$ cat config.mk
export PLATFORM = ihp-sg13g2
export DESIGN_NAME = nn_input_sequencer_flat
export DESIGN_NICKNAME = d
export VERILOG_FILES = /design/src/rtl/nn_pkg.sv /design/src/rtl/nn_input_sequencer_if.sv /design/src/rtl/sw_debounce.sv /design/src/rtl/nn_input_sequencer.sv /design/src/flat_wrapper.sv
export SDC_FILE = /design/constraint.sdc
export NUM_CORES = 1
export LEC_CHECK = 0
export ABC_AREA = 1
export BUFFER_PORTS_ARGS = -buffer_cell sg13g2_buf_1
export CORE_ASPECT_RATIO = 0.75
export CORE_MARGIN = 20
export CORE_UTILIZATION = 35
export DETAILED_ROUTE_END_ITERATION = 16
export GPL_ROUTABILITY_DRIVEN = 0
export GPL_TIMING_DRIVEN = 0
export PLACE_DENSITY = 0.59
export SYNTH_ARGS = -nofsm -noshare
export SYNTH_HDL_FRONTEND = slang
export SYNTH_SLANG_ARGS = --single-unit
$ cat constraint.sdc
create_clock -name clk -period 2.16 [get_ports clk]
set_input_delay 0.54 -clock clk [delete_from_list [all_inputs] [get_ports clk]]
set_output_delay 0.54 -clock clk [all_outputs]
set_load 0.05 [all_outputs]
$ cat src/rtl/nn_pkg.sv
// rtl/nn_pkg.sv - shared constants and FSM encoding for the NN input sequencer
package nn_pkg;

  localparam int DATA_W = 16;
  localparam int FRAC_W = 10;
  localparam logic signed [DATA_W-1:0] ONE_VAL = 16'sh0400;

  typedef enum logic {
    ST_MANUAL = 1'b0,
    ST_AUTO   = 1'b1
  } seq_state_t;

endpackage

$ cat src/rtl/nn_input_sequencer_if.sv
// rtl/nn_input_sequencer_if.sv - switch input and NN core input bundle
interface nn_input_sequencer_if
  import nn_pkg::*;
#(
  parameter int W = DATA_W
);

  logic [2:0]          sw;
  logic signed [W-1:0] input_k_1;
  logic signed [W-1:0] input_k_2;
  logic                sample_valid;
  logic [1:0]          pattern_idx;
  logic                auto_mode;

  modport master (
    input  sw,
    output input_k_1, input_k_2, sample_valid, pattern_idx, auto_mode
  );

  modport slave (
    output sw,
    input  input_k_1, input_k_2, sample_valid, pattern_idx, auto_mode
  );

endinterface

$ cat src/rtl/sw_debounce.sv
// rtl/sw_debounce.sv - 2-flop synchroniser plus whole-vector counter debounce
module sw_debounce #(
  parameter int W            = 3,
  parameter int DEBOUNCE_CYC = 50000
) (
  input  logic         clk,
  input  logic         rst_n,
  input  logic [W-1:0] raw,
  output logic [W-1:0] stable
);

  localparam int CNT_W = (DEBOUNCE_CYC > 1) ? $clog2(DEBOUNCE_CYC) : 1;
  localparam logic [CNT_W-1:0] CNT_MAX = CNT_W'(DEBOUNCE_CYC - 1);

  logic [W-1:0]     sync_1;
  logic [W-1:0]     sync_2;
  logic [W-1:0]     cand;
  logic [CNT_W-1:0] cnt;

  // One counter for the whole vector: any bit moving restarts the stability window.
  always_ff @(posedge clk or negedge rst_n) begin
    if (!rst_n) begin
      sync_1 <= '0;
      sync_2 <= '0;
      cand   <= '0;
      cnt    <= '0;
      stable <= '0;
    end else begin
      sync_1 <= raw;
      sync_2 <= sync_1;
      if (sync_2 != cand) begin
        cand <= sync_2;
        cnt  <= '0;
      end else if (cnt == CNT_MAX) begin
        stable <= cand;
      end else begin
        cnt <= cnt + 1'b1;
      end
    end
  end

endmodule

$ cat src/rtl/nn_input_sequencer.sv
// rtl/nn_input_sequencer.sv - debounced switches to NN core input patterns
// Manual pattern from sw[1:0], or auto-cycling through all four while sw[2] is set.
module nn_input_sequencer #(
  parameter int                                 DATA_W       = nn_pkg::DATA_W,
  parameter int                                 DEBOUNCE_CYC = 50000,
  parameter int                                 HOLD_CYC     = 100000,
  parameter logic signed [nn_pkg::DATA_W-1:0]   ONE_VAL      = nn_pkg::ONE_VAL
) (
  input logic                  clk,
  input logic                  res,
  nn_input_sequencer_if.master bus
);

  import nn_pkg::*;

  localparam int HOLD_W = (HOLD_CYC > 1) ? $clog2(HOLD_CYC) : 1;
  localparam logic [HOLD_W-1:0] HOLD_MAX = HOLD_W'(HOLD_CYC - 1);

  logic [2:0]               sw_stable;
  seq_state_t               state;
  logic [1:0]               idx;
  logic [1:0]               nxt_idx;
  logic [HOLD_W-1:0]        hold_cnt;
  logic signed [DATA_W-1:0] k_1;
  logic signed [DATA_W-1:0] k_2;
  logic                     valid;

  sw_debounce #(
    .W            (3),
    .DEBOUNCE_CYC (DEBOUNCE_CYC)
  ) u_sw_debounce (
    .clk    (clk),
    .rst_n  (res),
    .raw    (bus.sw),
    .stable (sw_stable)
  );

  // Mode change takes priority over hold expiry; entering auto keeps the current pattern.
  always_comb begin
    nxt_idx = idx;
    case (state)
      ST_MANUAL: nxt_idx = sw_stable[2] ? idx : sw_stable[1:0];
      ST_AUTO: begin
        if (!sw_stable[2]) begin
          nxt_idx = sw_stable[1:0];
        end else if (hold_cnt == HOLD_MAX) begin
          nxt_idx = idx + 2'd1;
        end
      end
      default: nxt_idx = idx;
    endcase
  end

  always_ff @(posedge clk or negedge res) begin
    if (!res) begin
      state    <= ST_MANUAL;
      hold_cnt <= '0;
      idx      <= '0;
      k_1      <= '0;
      k_2      <= '0;
      valid    <= 1'b0;
    end else begin
      idx   <= nxt_idx;
      k_1   <= nxt_idx[1] ? ONE_VAL : '0;
      k_2   <= nxt_idx[0] ? ONE_VAL : '0;
      valid <= (nxt_idx != idx);
      case (state)
        ST_MANUAL: begin
          hold_cnt <= '0;
          if (sw_stable[2]) state <= ST_AUTO;
        end
        ST_AUTO: begin
          if (!sw_stable[2]) begin
            state    <= ST_MANUAL;
            hold_cnt <= '0;
          end else if (hold_cnt == HOLD_MAX) begin
            hold_cnt <= '0;
          end else begin
            hold_cnt <= hold_cnt + 1'b1;
          end
        end
        default: state <= ST_MANUAL;
      endcase
    end
  end

  assign bus.input_k_1    = k_1;
  assign bus.input_k_2    = k_2;
  assign bus.sample_valid = valid;
  assign bus.pattern_idx  = idx;
  assign bus.auto_mode    = (state == ST_AUTO);

endmodule
$ cat src/flat_wrapper.sv
// flat-port wrapper written by rule: the top's interface ports become plain ports
module nn_input_sequencer_flat import nn_pkg::*;
#(
  parameter int                                 DATA_W       = nn_pkg::DATA_W,
  parameter int                                 DEBOUNCE_CYC = 50000,
  parameter int                                 HOLD_CYC     = 100000,
  parameter logic signed [nn_pkg::DATA_W-1:0]   ONE_VAL      = nn_pkg::ONE_VAL
)
  (clk, res, bus_sw, bus_input_k_1, bus_input_k_2, bus_sample_valid, bus_pattern_idx, bus_auto_mode);
  nn_input_sequencer_if bus_i ();
  input logic clk;
  input logic res;
  input wire logic [$bits(bus_i.sw)-1:0] bus_sw;
  output wire logic [$bits(bus_i.input_k_1)-1:0] bus_input_k_1;
  output wire logic [$bits(bus_i.input_k_2)-1:0] bus_input_k_2;
  output wire logic [$bits(bus_i.sample_valid)-1:0] bus_sample_valid;
  output wire logic [$bits(bus_i.pattern_idx)-1:0] bus_pattern_idx;
  output wire logic [$bits(bus_i.auto_mode)-1:0] bus_auto_mode;
  assign bus_i.sw = bus_sw;
  assign bus_input_k_1 = bus_i.input_k_1;
  assign bus_input_k_2 = bus_i.input_k_2;
  assign bus_sample_valid = bus_i.sample_valid;
  assign bus_pattern_idx = bus_i.pattern_idx;
  assign bus_auto_mode = bus_i.auto_mode;
  nn_input_sequencer #(.DATA_W(DATA_W), .DEBOUNCE_CYC(DEBOUNCE_CYC), .HOLD_CYC(HOLD_CYC), .ONE_VAL(ONE_VAL)) u_core (.clk(clk), .res(res), .bus(bus_i));
endmodule
==> results of run 1 <==
==> through the flow <==
| step | cell area [um^2] | power [W] | setup slack, ps |
|---|---|---|---|
| after floorplan | 4360 | 0.00132 | 837 |
| after global placement | 4430 | 0.00133 | 155 |
| after detailed placement | 4510 | 0.00134 | 583 |
| after CTS | 4680 | 0.00170 | 566 |
| after global routing | 4680 | 0.00174 | 380 |
| final | 4680 | 0.00169 | 609 |
==> state kept, by name, indices dropped and copies added (netlist names) <==
signal	cells
u_core.hold_cnt	17
u_core.u_sw_debounce.sync_2	3
u_core.bus.input_k_1	1
u_core.bus.sample_valid	1
u_core.bus.auto_mode	1
u_core.u_sw_debounce.cand	3
u_core.bus.pattern_idx	1
u_core.u_sw_debounce.cnt	16
u_core.u_sw_debounce.sync_1	3
u_core.u_sw_debounce.stable	3
==> worst max path at each step <==
| stage | from | endpoint | slack, ps | cells after the start |
|---|---|---|---|---|
| 4_1_cts | u_core.hold_cnt[0]$_DFF_PN0_ | u_core.hold_cnt[16]$_DFF_PN0_ | 570 | 9 |
| 3_5_place_dp | u_core.hold_cnt[0]$_DFF_PN0_ | u_core.hold_cnt[16]$_DFF_PN0_ | 580 | 9 |
| 5_1_grt | u_core.hold_cnt[0]$_DFF_PN0_ | u_core.hold_cnt[16]$_DFF_PN0_ | 380 | 9 |
| 3_3_place_gp | res | u_core.hold_cnt[10]$_DFF_PN0_ | 160 | 1 |
| 2_1_floorplan | u_core.hold_cnt[0]$_DFF_PN0_ | u_core.hold_cnt[16]$_DFF_PN0_ | 840 | 9 |
| 6_report | u_core.hold_cnt[0]$_DFF_PN0_ | u_core.hold_cnt[16]$_DFF_PN0_ | 610 | 9 |
==> logic make-up after synthesis <==
| kind of cell | Yosys count | synth area share [%] |
|---|---|---|
| compound gates | 15 | 3.37 |
| flops | 49 | 57.9 |
| xor+xnor | 6 | 2.10 |
| other cells | 1 | 0.175 |
| simple gates | 115 | 24.3 |
| buf+inv | 70 | 10.8 |
| mux | 3 | 1.31 |
==> layer usage <==
metal | vias to the layer above | wire length, um
Metal1 | 929 | -
Metal2 | 685 | 3060
Metal5 | - | 0
Metal3 | 4 | 2850
Metal4 | 0 | 20
==> cell type report <==
| class | instances | area [um^2] | share of cell area, % |
|---|---|---|---|
| Tie cell | 30 | 218 | 4.65 |
| Clock buffer | 9 | 131 | 2.79 |
| Timing Repair Buffer | 21 | 152 | 3.26 |
| Clock inverter | 7 | 38.1 | 0.815 |
| Multi-Input combinational cell | 139 | 1290 | 27.6 |
| Inverter | 33 | 180 | 3.84 |
| Sequential cell | 49 | 2400 | 51.3 |
| Buffer | 37 | 269 | 5.74 |
==> power breakdown <==
group	total, W	internal [W]	switching (W)
sequential	0.00123	0.00123	0.00000298
combinational	0.0000925	0.0000172	0.0000752
clock	0.000364	0.000163	0.000201
==> synth_stat cells, types with 3 or more instances <==
library cell,instances
a21oi_1,4
buf_1,37
dfrbpq_1,49
inv_1,33
mux2_1,3
nand2_1,23
nand2_2,3
nand3_1,11
nand4_1,5
nor2_1,34
nor2b_1,3
nor3_1,23
nor3_2,5
o21ai_1,10
xnor2_1,3
xor2_1,3
==> results.txt, run 1 <==
Nets: 325
#FFs+latches synth: 49
most frequent CP cell: nor3_2
hold endpoint: u_core.u_sw_debounce.sync_2[1]$_DFF_PN0_
area delta synth->final: 12.8%
maxcap violations: 0
first-pass GRT wire length: 9.71 mm
final number of max-transition violations: 0
syn_area_per_cell: 16.0 um^2
crit path kind: reg2reg
max_slew headroom: 90.3%
top cell type's share of synthesized area: 57.9%
Yosys warning total: 1
DR WL/cell: 18.3 um
Iter 0 DRT Violations: 61
peak supply drop: 2.51 mV
Global Route Usage Sum: 3.88%
CTS tree: built
CTS Buffer Depth: 2
most frequent cells in the layout: buf_1, dfrbpq_1, inv_1
Tmin final: 1550 ps
Core Util, Final: 41.2%
die area: 22200 um^2
Post-Route Skew: 3.35 ps
Initial Util: 36.5%
Final Hold Fails: 0
routed wire length: 5.93 mm
CP required: 2280 ps
Post-route DRC: 0
Worst Path Arrival: 1670 ps
die width: 166 um
Tap Cells: 0
DR pass1 iterations: 3
crit path cell chain: nand2_2, nor3_2, nand4_1, nor3_2, nand4_1, nor3_2, nand2_2, nand2b_2, nor2b_2
clk slew on worst S/H paths: 50 ps
slowest cell delay on critical path: 230 ps
core area: 11400 um^2
vias in the first global route: 1693
Worst R2R Start: u_core.hold_cnt[0]$_DFF_PN0_
Netlist Area Pre-Place: 4150 um^2
hold depth: 0
Placed Instances: 309
Slowest cell on crit path: nand4_1
FF-to-FF path depth: 9
CP endpoint kind: register
register area share after synthesis: 57.9%
status: complete, no violations
Clock Latency Late Sink: 230 ps
pin count of the biggest net entering global routing: 9
ANT cells: 0
cts hold-fix bufs: 0
total grt overflow: 0
Hold Path Class: reg2reg
final setup violation count: 0
setup TNS: 0 ps
final cell count without fillers: 325
Leak: 431 nW
DR vias/cell: 4.98
# fillers: 712
startpoint types: register
max-fanout violation count: 0
fin crit share: 71.8%
Sink Count: 49
worst reg2reg path endpoint: u_core.hold_cnt[16]$_DFF_PN0_
r2r setup slk: 610 ps
IO Count: 41
main area contributors after synthesis: dfrbpq_1, buf_1, nor2_1
hold wc startpoint: u_core.u_sw_debounce.sync_1[1]$_DFF_PN0_
Pwr Density: 360 nW/um^2
Synth Instances: 259
via count: 1618
port buffer count: 10
Highest Clock Rate: 0.645 GHz
Synth Flop Type: dfrbpq_1
clock root cell: buf_4
Min Hold Slack: 198 ps
Synth cell types: 24
ANT nets after route: 0
# rows: 24
Setup Fix Bufs, Post-CTS: 0
hpwl dp: 4.70 mm
most common cell after layout, fill and taps aside: buf_1
Post-CTS Resized: 0
Metal4 Track Usage GR: 0%
Least-Margin Pin Slew: 242 ps
antenna violations before repair: 0
CP top delay family: simple AND/OR/NAND/NOR gates
GRT busiest layer: Metal2
dominant cell type by area after synthesis: dfrbpq_1
grt Metal3 use: 6.66%
Num CTS Buffers: 9
RSZ-0062 raised after global routing: no
worst-path maximum fanout: 5
GRT Metal2 Usage: 9.19%
WP buf/inv: 0
H-Tree Level Count: 3
die height: 134 um
share of layout cells above drive strength 1: 6.46%
Power figures use the tool's default switching activity.
==> inputs of run 2 (changes only) <==
--- a/config.mk
+++ b/config.mk
@@ -5,7 +5,7 @@
 export SDC_FILE = /design/constraint.sdc
 export NUM_CORES = 1
 export LEC_CHECK = 0
-export ABC_AREA = 1
+export ABC_AREA = 0
 export BUFFER_PORTS_ARGS = -buffer_cell sg13g2_buf_1
 export CORE_ASPECT_RATIO = 0.75
 export CORE_MARGIN = 20
@@ -13,7 +13,7 @@
 export DETAILED_ROUTE_END_ITERATION = 16
 export GPL_ROUTABILITY_DRIVEN = 0
 export GPL_TIMING_DRIVEN = 0
-export PLACE_DENSITY = 0.59
+export PLACE_DENSITY = 0.61
 export SYNTH_ARGS = -nofsm -noshare
 export SYNTH_HDL_FRONTEND = slang
 export SYNTH_SLANG_ARGS = --single-unit
==> constraint.sdc (replaced) <==
create_clock -name clk -period 1.3 [get_ports clk]
set_input_delay 0.325 -clock clk [delete_from_list [all_inputs] [get_ports clk]]
set_output_delay 0.325 -clock clk [all_outputs]
set_load 0.05 [all_outputs]
==> run 2 against run 1 <==
  * Worst setup slack worse by 510 ps
  * Count of clock-buffer cells in the layout unchanged
  * Combinational power up 66%
  * Hold slack worse by 30 ps
  * Die area up 0.74%
  * Power up 67%
  * Non-clock buffer count up 3
  * Global-route usage up 0.22 points
  * Largest power group unchanged
==> results.txt, run 2 <==
Placed Instances: 284 (-8.1%)
port buffer count: 10 (unchanged)
DR pass1 iterations: 4 (+1)
clock root cell: buf_4
first-pass GRT wire length: 10.3 mm (+6.2%)
worst reg2reg path endpoint: u_core.hold_cnt[7]$_DFF_PN0_
crit path cell chain: nand4_1, buf_4, nor2_1, nand4_1, nand2b_1, nor2_1
Metal3 Wirelength: 3.34 mm (+17%)
area of all placed cells without fillers: 4750 um^2 (+1.6%)
Sw Share: 17.0% (+0.42 points)
P_int: 0.00234 W (+66%)
Tap Cells: 0 (unchanged)
Post-route DRC: 0 (unchanged)
max_slew headroom: 90.3% (about the same)
Metal2 wire length: 3.01 mm (-1.4%)
Yosys warning total: 1 (unchanged)
Iter 0 DRT Violations: 77 (+26%)
multi-input logic area: 1490 um^2 (+15%)
most common cell after layout, fill and taps aside: buf_1
Post-Place Worst Slack: -4.72 ps (-587 ps)
top cell type's share of synthesized area: 57.3% (-0.58 points)
total grt overflow: 0 (unchanged)
# fillers: 706 (-0.84%)
Core Util, Final: 41.7% (+0.51 points)
Synth cell types: 25 (+4.2%)
peak supply drop: 4.66 mV (+85%)
final setup violation count: 0 (unchanged)
DR WL Metal4: 60 um (+200%)
area delta synth->final: 13.5%
ANT cells: 0 (unchanged)
biggest regs: u_core.hold_cnt (17), u_core.u_sw_debounce.cnt (16)
Reg area: 2400 um^2 (about the same)
Post-Route Skew: 5.05 ps (+1.70 ps)
final number of max-transition violations: 0 (unchanged)
startpoint types: register
Worst setup endpoint: u_core.hold_cnt[7]$_DFF_PN0_
DR WL/cell: 21.2 um (+16%)
Num CTS Buffers: 9 (unchanged)
maxcap violations: 0 (unchanged)
Highest Clock Rate: 0.831 GHz (+29%)
top-count cell post-synth: dfrbpq_1
Setup WS post-layout: 96.0 ps (-513 ps)
Worst R2R Start: u_core.hold_cnt[0]$_DFF_PN0_
antenna violations before repair: 0 (unchanged)
fin crit share: 92.6% (+21 points)
#FFs+latches synth: 49 (unchanged)
clock share of power: 21.9% (+0.3 points)
Final Hold Fails: 0 (unchanged)
CP endpoint kind: register
max reg flops: 17 (unchanged)
Hold Path Class: in2reg
Clock Latency Late Sink: 230 ps (about the same)
slowest cell delay on critical path: 230 ps (about the same)
routed wire length: 6.41 mm (+8.1%)
ANT nets after route: 0 (unchanged)
Synth Instances: 235 (-9.3%)
NetSw: 0.000477 W (+71%)
r2r setup slk: 100 ps (-510 ps)
die area: 22400 um^2 (+0.74%)
most frequent cells in the layout: buf_1, dfrbpq_1, nor2_1
hpwl dp: 4.85 mm (+3.2%)
combinational fraction of design power: 5.5% (about the same)
CP Launch Point: u_core.hold_cnt[0]$_DFF_PN0_
cts hold-fix bufs: 0 (unchanged)
clk slew on worst S/H paths: 50 ps (about the same)
hold depth: 1 (+1)
pin count of the biggest net entering global routing: 9 (unchanged)
status: complete, no violations
Synth Flop Type: dfrbpq_1
main area contributors after synthesis: dfrbpq_1, buf_1, nor2_1
total power draw: 0.00282 W (+67%)
Synth top cells by count: dfrbpq_1, buf_1, nor2_1, xnor2_1, xor2_1
CTS tree: built
Worst Path Arrival: 1320 ps (-350 ps)
Global Route Usage Sum: 4.10% (+0.22 points)
CP required: 1420 ps (-860 ps)
dominant cell type by area after synthesis: dfrbpq_1
sequential power share: 72.6% (-0.3 points)
# rows: 24 (unchanged)
die height: 135 um (+0.35%)
DR vias/cell: 5.31 (+6.7%)
Initial Util: 36.7% (+0.23 points)
Pwr Density: 592 nW/um^2 (+64%)
via count: 1604 (-0.87%)
crit path kind: reg2reg
syn_area_per_cell: 17.8 um^2 (+11%)
Nets: 302 (-7.1%)
register area share after synthesis: 57.3% (-0.58 points)
die width: 166 um (+0.38%)
vias in the first global route: 1672 (-1.2%)
Netlist Area Pre-Place: 4190 um^2 (+1.0%)
CTS Buffer Depth: 2 (unchanged)
core area: 11400 um^2 (+0.38%)
Leak: 429 nW (-0.27%)
max-fanout violation count: 0 (unchanged)
Sink Count: 49 (unchanged)
FF-to-FF path depth: 6 (-3)
Placed Area: 4540 um^2 (+0.76%)
share of layout cells above drive strength 1: 5.63% (-0.83 points)
Slowest cell on crit path: dfrbpq_1
H-Tree Level Count: 3 (unchanged)
Tmin final: 1200 ps (-347 ps)
IO Count: 41 (unchanged)
Least-Margin Pin Slew: 242 ps (+0.139 ps)
final cell count without fillers: 302 (-7.1%)
Reg with most FFs: u_core.hold_cnt
worst-path maximum fanout: 7 (+2)
-- run 2: metal layers --
| metal | track usage, % | up-vias | share of wire [%] |
|---|---|---|---|
| Metal5 | 0 | - | 0 |
| Metal3 | 7.53 | 9 | 52 |
| Metal1 | - | 887 | - |
| Metal4 | 0 | 0 | 0.94 |
| Metal2 | 9.04 | 708 | 47 |
-- run 2: logic make-up after synthesis --
logic type / synth area share [%]
simple gates: 19.8
buf+inv: 7.58
other cells: 0.173
xor+xnor: 11.8
compound gates: 2.04
mux: 1.30
flops: 57.3
-- run 2: power by group through the flow --
stage	sequential (W)	combinational, W	clock [W]
after floorplan	0.00207	0.000117	0
after global placement	0.00208	0.000141	0
after detailed placement	0.00207	0.000149	0
after CTS	0.00204	0.000149	0.000634
after global routing	0.00204	0.000167	0.000684
final	0.00204	0.000154	0.000617
-- run 2: metrics by stage --
stage	hold WS (ps)	setup TNS [ps]
2_1_floorplan	184	0
3_3_place_gp	184	-23000
3_5_place_dp	184	-32.5
4_1_cts	159	0
5_1_grt	141	-5.42
6_report	167	0
-- run 2: how the worst min path moves through the flow --
| stage | from | endpoint | slack (ps) |
|---|---|---|---|
| after floorplan | u_core.u_sw_debounce.sync_1[0]$_DFF_PN0_ | u_core.u_sw_debounce.sync_2[0]$_DFF_PN0_ | 180 |
| after global placement | u_core.u_sw_debounce.sync_1[2]$_DFF_PN0_ | u_core.u_sw_debounce.sync_2[2]$_DFF_PN0_ | 180 |
| after detailed placement | u_core.u_sw_debounce.sync_1[2]$_DFF_PN0_ | u_core.u_sw_debounce.sync_2[2]$_DFF_PN0_ | 180 |
| after CTS | bus_sw[2] | u_core.u_sw_debounce.sync_1[2]$_DFF_PN0_ | 160 |
| after global routing | bus_sw[0] | u_core.u_sw_debounce.sync_1[0]$_DFF_PN0_ | 140 |
| final | bus_sw[2] | u_core.u_sw_debounce.sync_1[2]$_DFF_PN0_ | 170 |
-- run 2: repair_timing --
| action | CTS | global route |
|---|---|---|
| gates resized for setup | 0 | 4 |
| setup buffers | 0 | 2 |
| setup endpoints to repair | 0 | 9 |
-- run 2: critical path, delay by kind of cell, from the launching register on --
| family | cells | cell delay (ps) |
|---|---|---|
| flops | 1 | 230 |
| buf+inv | 1 | 120 |
| simple gates | 5 | 720 |
-- run 2: area by class of cell --
cell class / instances / area share [%]
plain buffers: 39 / 6.11
clock buffers: 9 / 2.75
clock inverters: 7 / 0.802
inverters: 5 / 0.573
multi-input cells: 141 / 31.3
flip-flops and latches: 49 / 50.5
tie cells: 30 / 4.58
repair buffers: 22 / 3.40
==> inputs of run 3 (changes only) <==
--- a/config.mk
+++ b/config.mk
@@ -13,7 +13,7 @@
 export DETAILED_ROUTE_END_ITERATION = 16
 export GPL_ROUTABILITY_DRIVEN = 0
 export GPL_TIMING_DRIVEN = 0
-export PLACE_DENSITY = 0.61
+export PLACE_DENSITY = 0.59
 export SYNTH_ARGS = -nofsm -noshare
 export SYNTH_HDL_FRONTEND = slang
 export SYNTH_SLANG_ARGS = --single-unit
==> constraint.sdc (replaced) <==
create_clock -name clk -period 1.56 [get_ports clk]
set_input_delay 0.39 -clock clk [delete_from_list [all_inputs] [get_ports clk]]
set_output_delay 0.39 -clock clk [all_outputs]
set_load 0.05 [all_outputs]
==> run 3 against run 2 <==
  * Core utilization shrank 0.37 points
  * Global-route usage shrank 0.15 points
  * Worst setup slack gained 180 ps
  * Critical endpoint is now u_core.hold_cnt[13]$_DFF_PN0_
  * Sequential cell count is the same
  * Highest routed layer unchanged
  * Via count shrank 4.7%
  * Critical path type unchanged
==> results.txt, run 3 (synthesized netlist as in run 2, its figures left out) <==
Post-Route Skew: 4.89 ps (-0.154 ps)
Final Hold Fails: 0 (unchanged)
CTS tree: built
CTS Buffer Depth: 2 (unchanged)
Post-route DRC: 0 (unchanged)
Initial Util: 36.7% (unchanged)
DR pass1 iterations: 4 (unchanged)
DR WL Metal4: 32 um (-47%)
routed wire length: 6.12 mm (-4.5%)
clk slew on worst S/H paths: 50 ps (about the same)
# fillers: 706 (unchanged)
Least-Margin Pin Slew: 345 ps (+102 ps)
Pwr Density: 493 nW/um^2 (-17%)
Tap Cells: 0 (unchanged)
vias in the first global route: 1712 (+2.4%)
Metal3 Wirelength: 3.33 mm (-0.36%)
Metal2 wire length: 2.77 mm (-8.3%)
total grt overflow: 0 (unchanged)
max reg flops: 17 (unchanged)
peak supply drop: 3.20 mV (-31%)
Leak: 433 nW (+0.77%)
Num CTS Buffers: 9 (unchanged)
biggest regs: u_core.hold_cnt (17), u_core.u_sw_debounce.cnt (16)
die height: 135 um (unchanged)
Worst Path Arrival: 1390 ps (+70 ps)
ANT cells: 0 (unchanged)
IO Count: 41 (unchanged)
Setup Fix Bufs, Post-CTS: 0 (unchanged)
first-pass GRT wire length: 9.86 mm (-4.3%)
cts hold-fix bufs: 0 (unchanged)
core area: 11400 um^2 (unchanged)
Post-CTS Resized: 0 (unchanged)
max_slew headroom: 86.3% (-4.1 points)
crit path kind: reg2reg
Hold Path Class: reg2reg
Reg with most FFs: u_core.hold_cnt
# rows: 24 (unchanged)
area of all placed cells without fillers: 4710 um^2 (-0.88%)
die area: 22400 um^2 (unchanged)
Placed Area: 4540 um^2 (unchanged)
most frequent cells in the layout: buf_1, dfrbpq_1, nor2_1
most common cell after layout, fill and taps aside: buf_1
Tmin final: 1280 ps (+76.3 ps)
final setup violation count: 0 (unchanged)
die width: 166 um (unchanged)
antenna violations before repair: 0 (unchanged)
share of layout cells above drive strength 1: 4.00% (-1.6 points)
port buffer count: 10 (unchanged)
area delta synth->final: 12.5%
final number of max-transition violations: 0 (unchanged)
via count: 1528 (-4.7%)
Placed Instances: 284 (unchanged)
hpwl dp: 4.67 mm (-3.7%)
CP required: 1670 ps (+250 ps)
fin crit share: 82.1% (-11 points)
final cell count without fillers: 300 (-0.66%)
Highest Clock Rate: 0.781 GHz (-6.0%)
max-fanout violation count: 0 (unchanged)
RSZ-0062 raised after global routing: no
Core Util, Final: 41.3% (-0.37 points)
DR vias/cell: 5.09 (-4.1%)
multi-input logic area: 1460 um^2 (-1.6%)
Clock Latency Late Sink: 230 ps (about the same)
pin count of the biggest net entering global routing: 9 (unchanged)
DR WL/cell: 20.4 um (-3.9%)
Reg area: 2400 um^2 (about the same)
Iter 0 DRT Violations: 61 (-21%)
worst-path maximum fanout: 7 (unchanged)
maxcap violations: 0 (unchanged)
clock root cell: buf_4
Global Route Usage Sum: 3.95% (-0.15 points)
Nets: 300 (-0.66%)
CP endpoint kind: register
setup TNS: 0 ps (unchanged)
ANT nets after route: 0 (unchanged)
Sink Count: 49 (unchanged)
H-Tree Level Count: 3 (unchanged)
startpoint types: register
status: complete, no violations
[run 3: critical path, stage by stage (launching register included)]
cell	delay, ps
dfrbpq_1	230
nand4_1	140
buf_4	120
nor4_1	320
nand3_1	170
xor2_1	120
nor2_1	50
[run 3: final timing paths]
path / start / endpoint / slack, ps / cells past startpoint
min in group asynchronous: res / u_core.u_sw_debounce.cnt[9]$_DFFE_PN0P_ / 490 / 2
max: u_core.hold_cnt[0]$_DFF_PN0_ / u_core.hold_cnt[13]$_DFF_PN0_ / 280 / 6
max reg2reg: u_core.hold_cnt[0]$_DFF_PN0_ / u_core.hold_cnt[13]$_DFF_PN0_ / 280 / 6
max in group asynchronous: res / u_core.u_sw_debounce.cnt[14]$_DFFE_PN0P_ / 550 / 4
min: u_core.u_sw_debounce.sync_1[0]$_DFF_PN0_ / u_core.u_sw_debounce.sync_2[0]$_DFF_PN0_ / 200 / 0
min reg2reg: u_core.u_sw_debounce.sync_1[0]$_DFF_PN0_ / u_core.u_sw_debounce.sync_2[0]$_DFF_PN0_ / 200 / 0
[run 3: area by class of cell]
cell class / count / area share (%)
repair buffers: 20 / 3.08
flip-flops and latches: 49 / 50.9
multi-input cells: 141 / 31.0
clock inverters: 7 / 0.809
plain buffers: 39 / 6.16
tie cells: 30 / 4.62
clock buffers: 9 / 2.77
inverters: 5 / 0.578
[run 3: metrics by stage]
stage | setup slack [ps] | hold slack, ps | power [W]
global placement | -276 | 185 | 0.00185
detailed placement | 282 | 185 | 0.00185
finish | 280 | 195 | 0.00232
floorplan | 471 | 184 | 0.00182
CTS | 267 | 197 | 0.00234
global route | 122 | 200 | 0.00240
[run 3: power by group]
part           switching, W  internal, W  total (W)
sequential       0.00000528      0.00170    0.00170
combinational      0.000104    0.0000238   0.000127
clock              0.000267     0.000226   0.000494
total              0.000376      0.00195    0.00232
[run 3: per-layer routing]
layer   up-vias  global-route usage, %  part of all wire [%]
Metal1      872                      -                     -
Metal2      647                   7.62                    45
Metal3        9                   8.05                    54
Metal4        0                      0                  0.52
Metal5        -                      0                     0
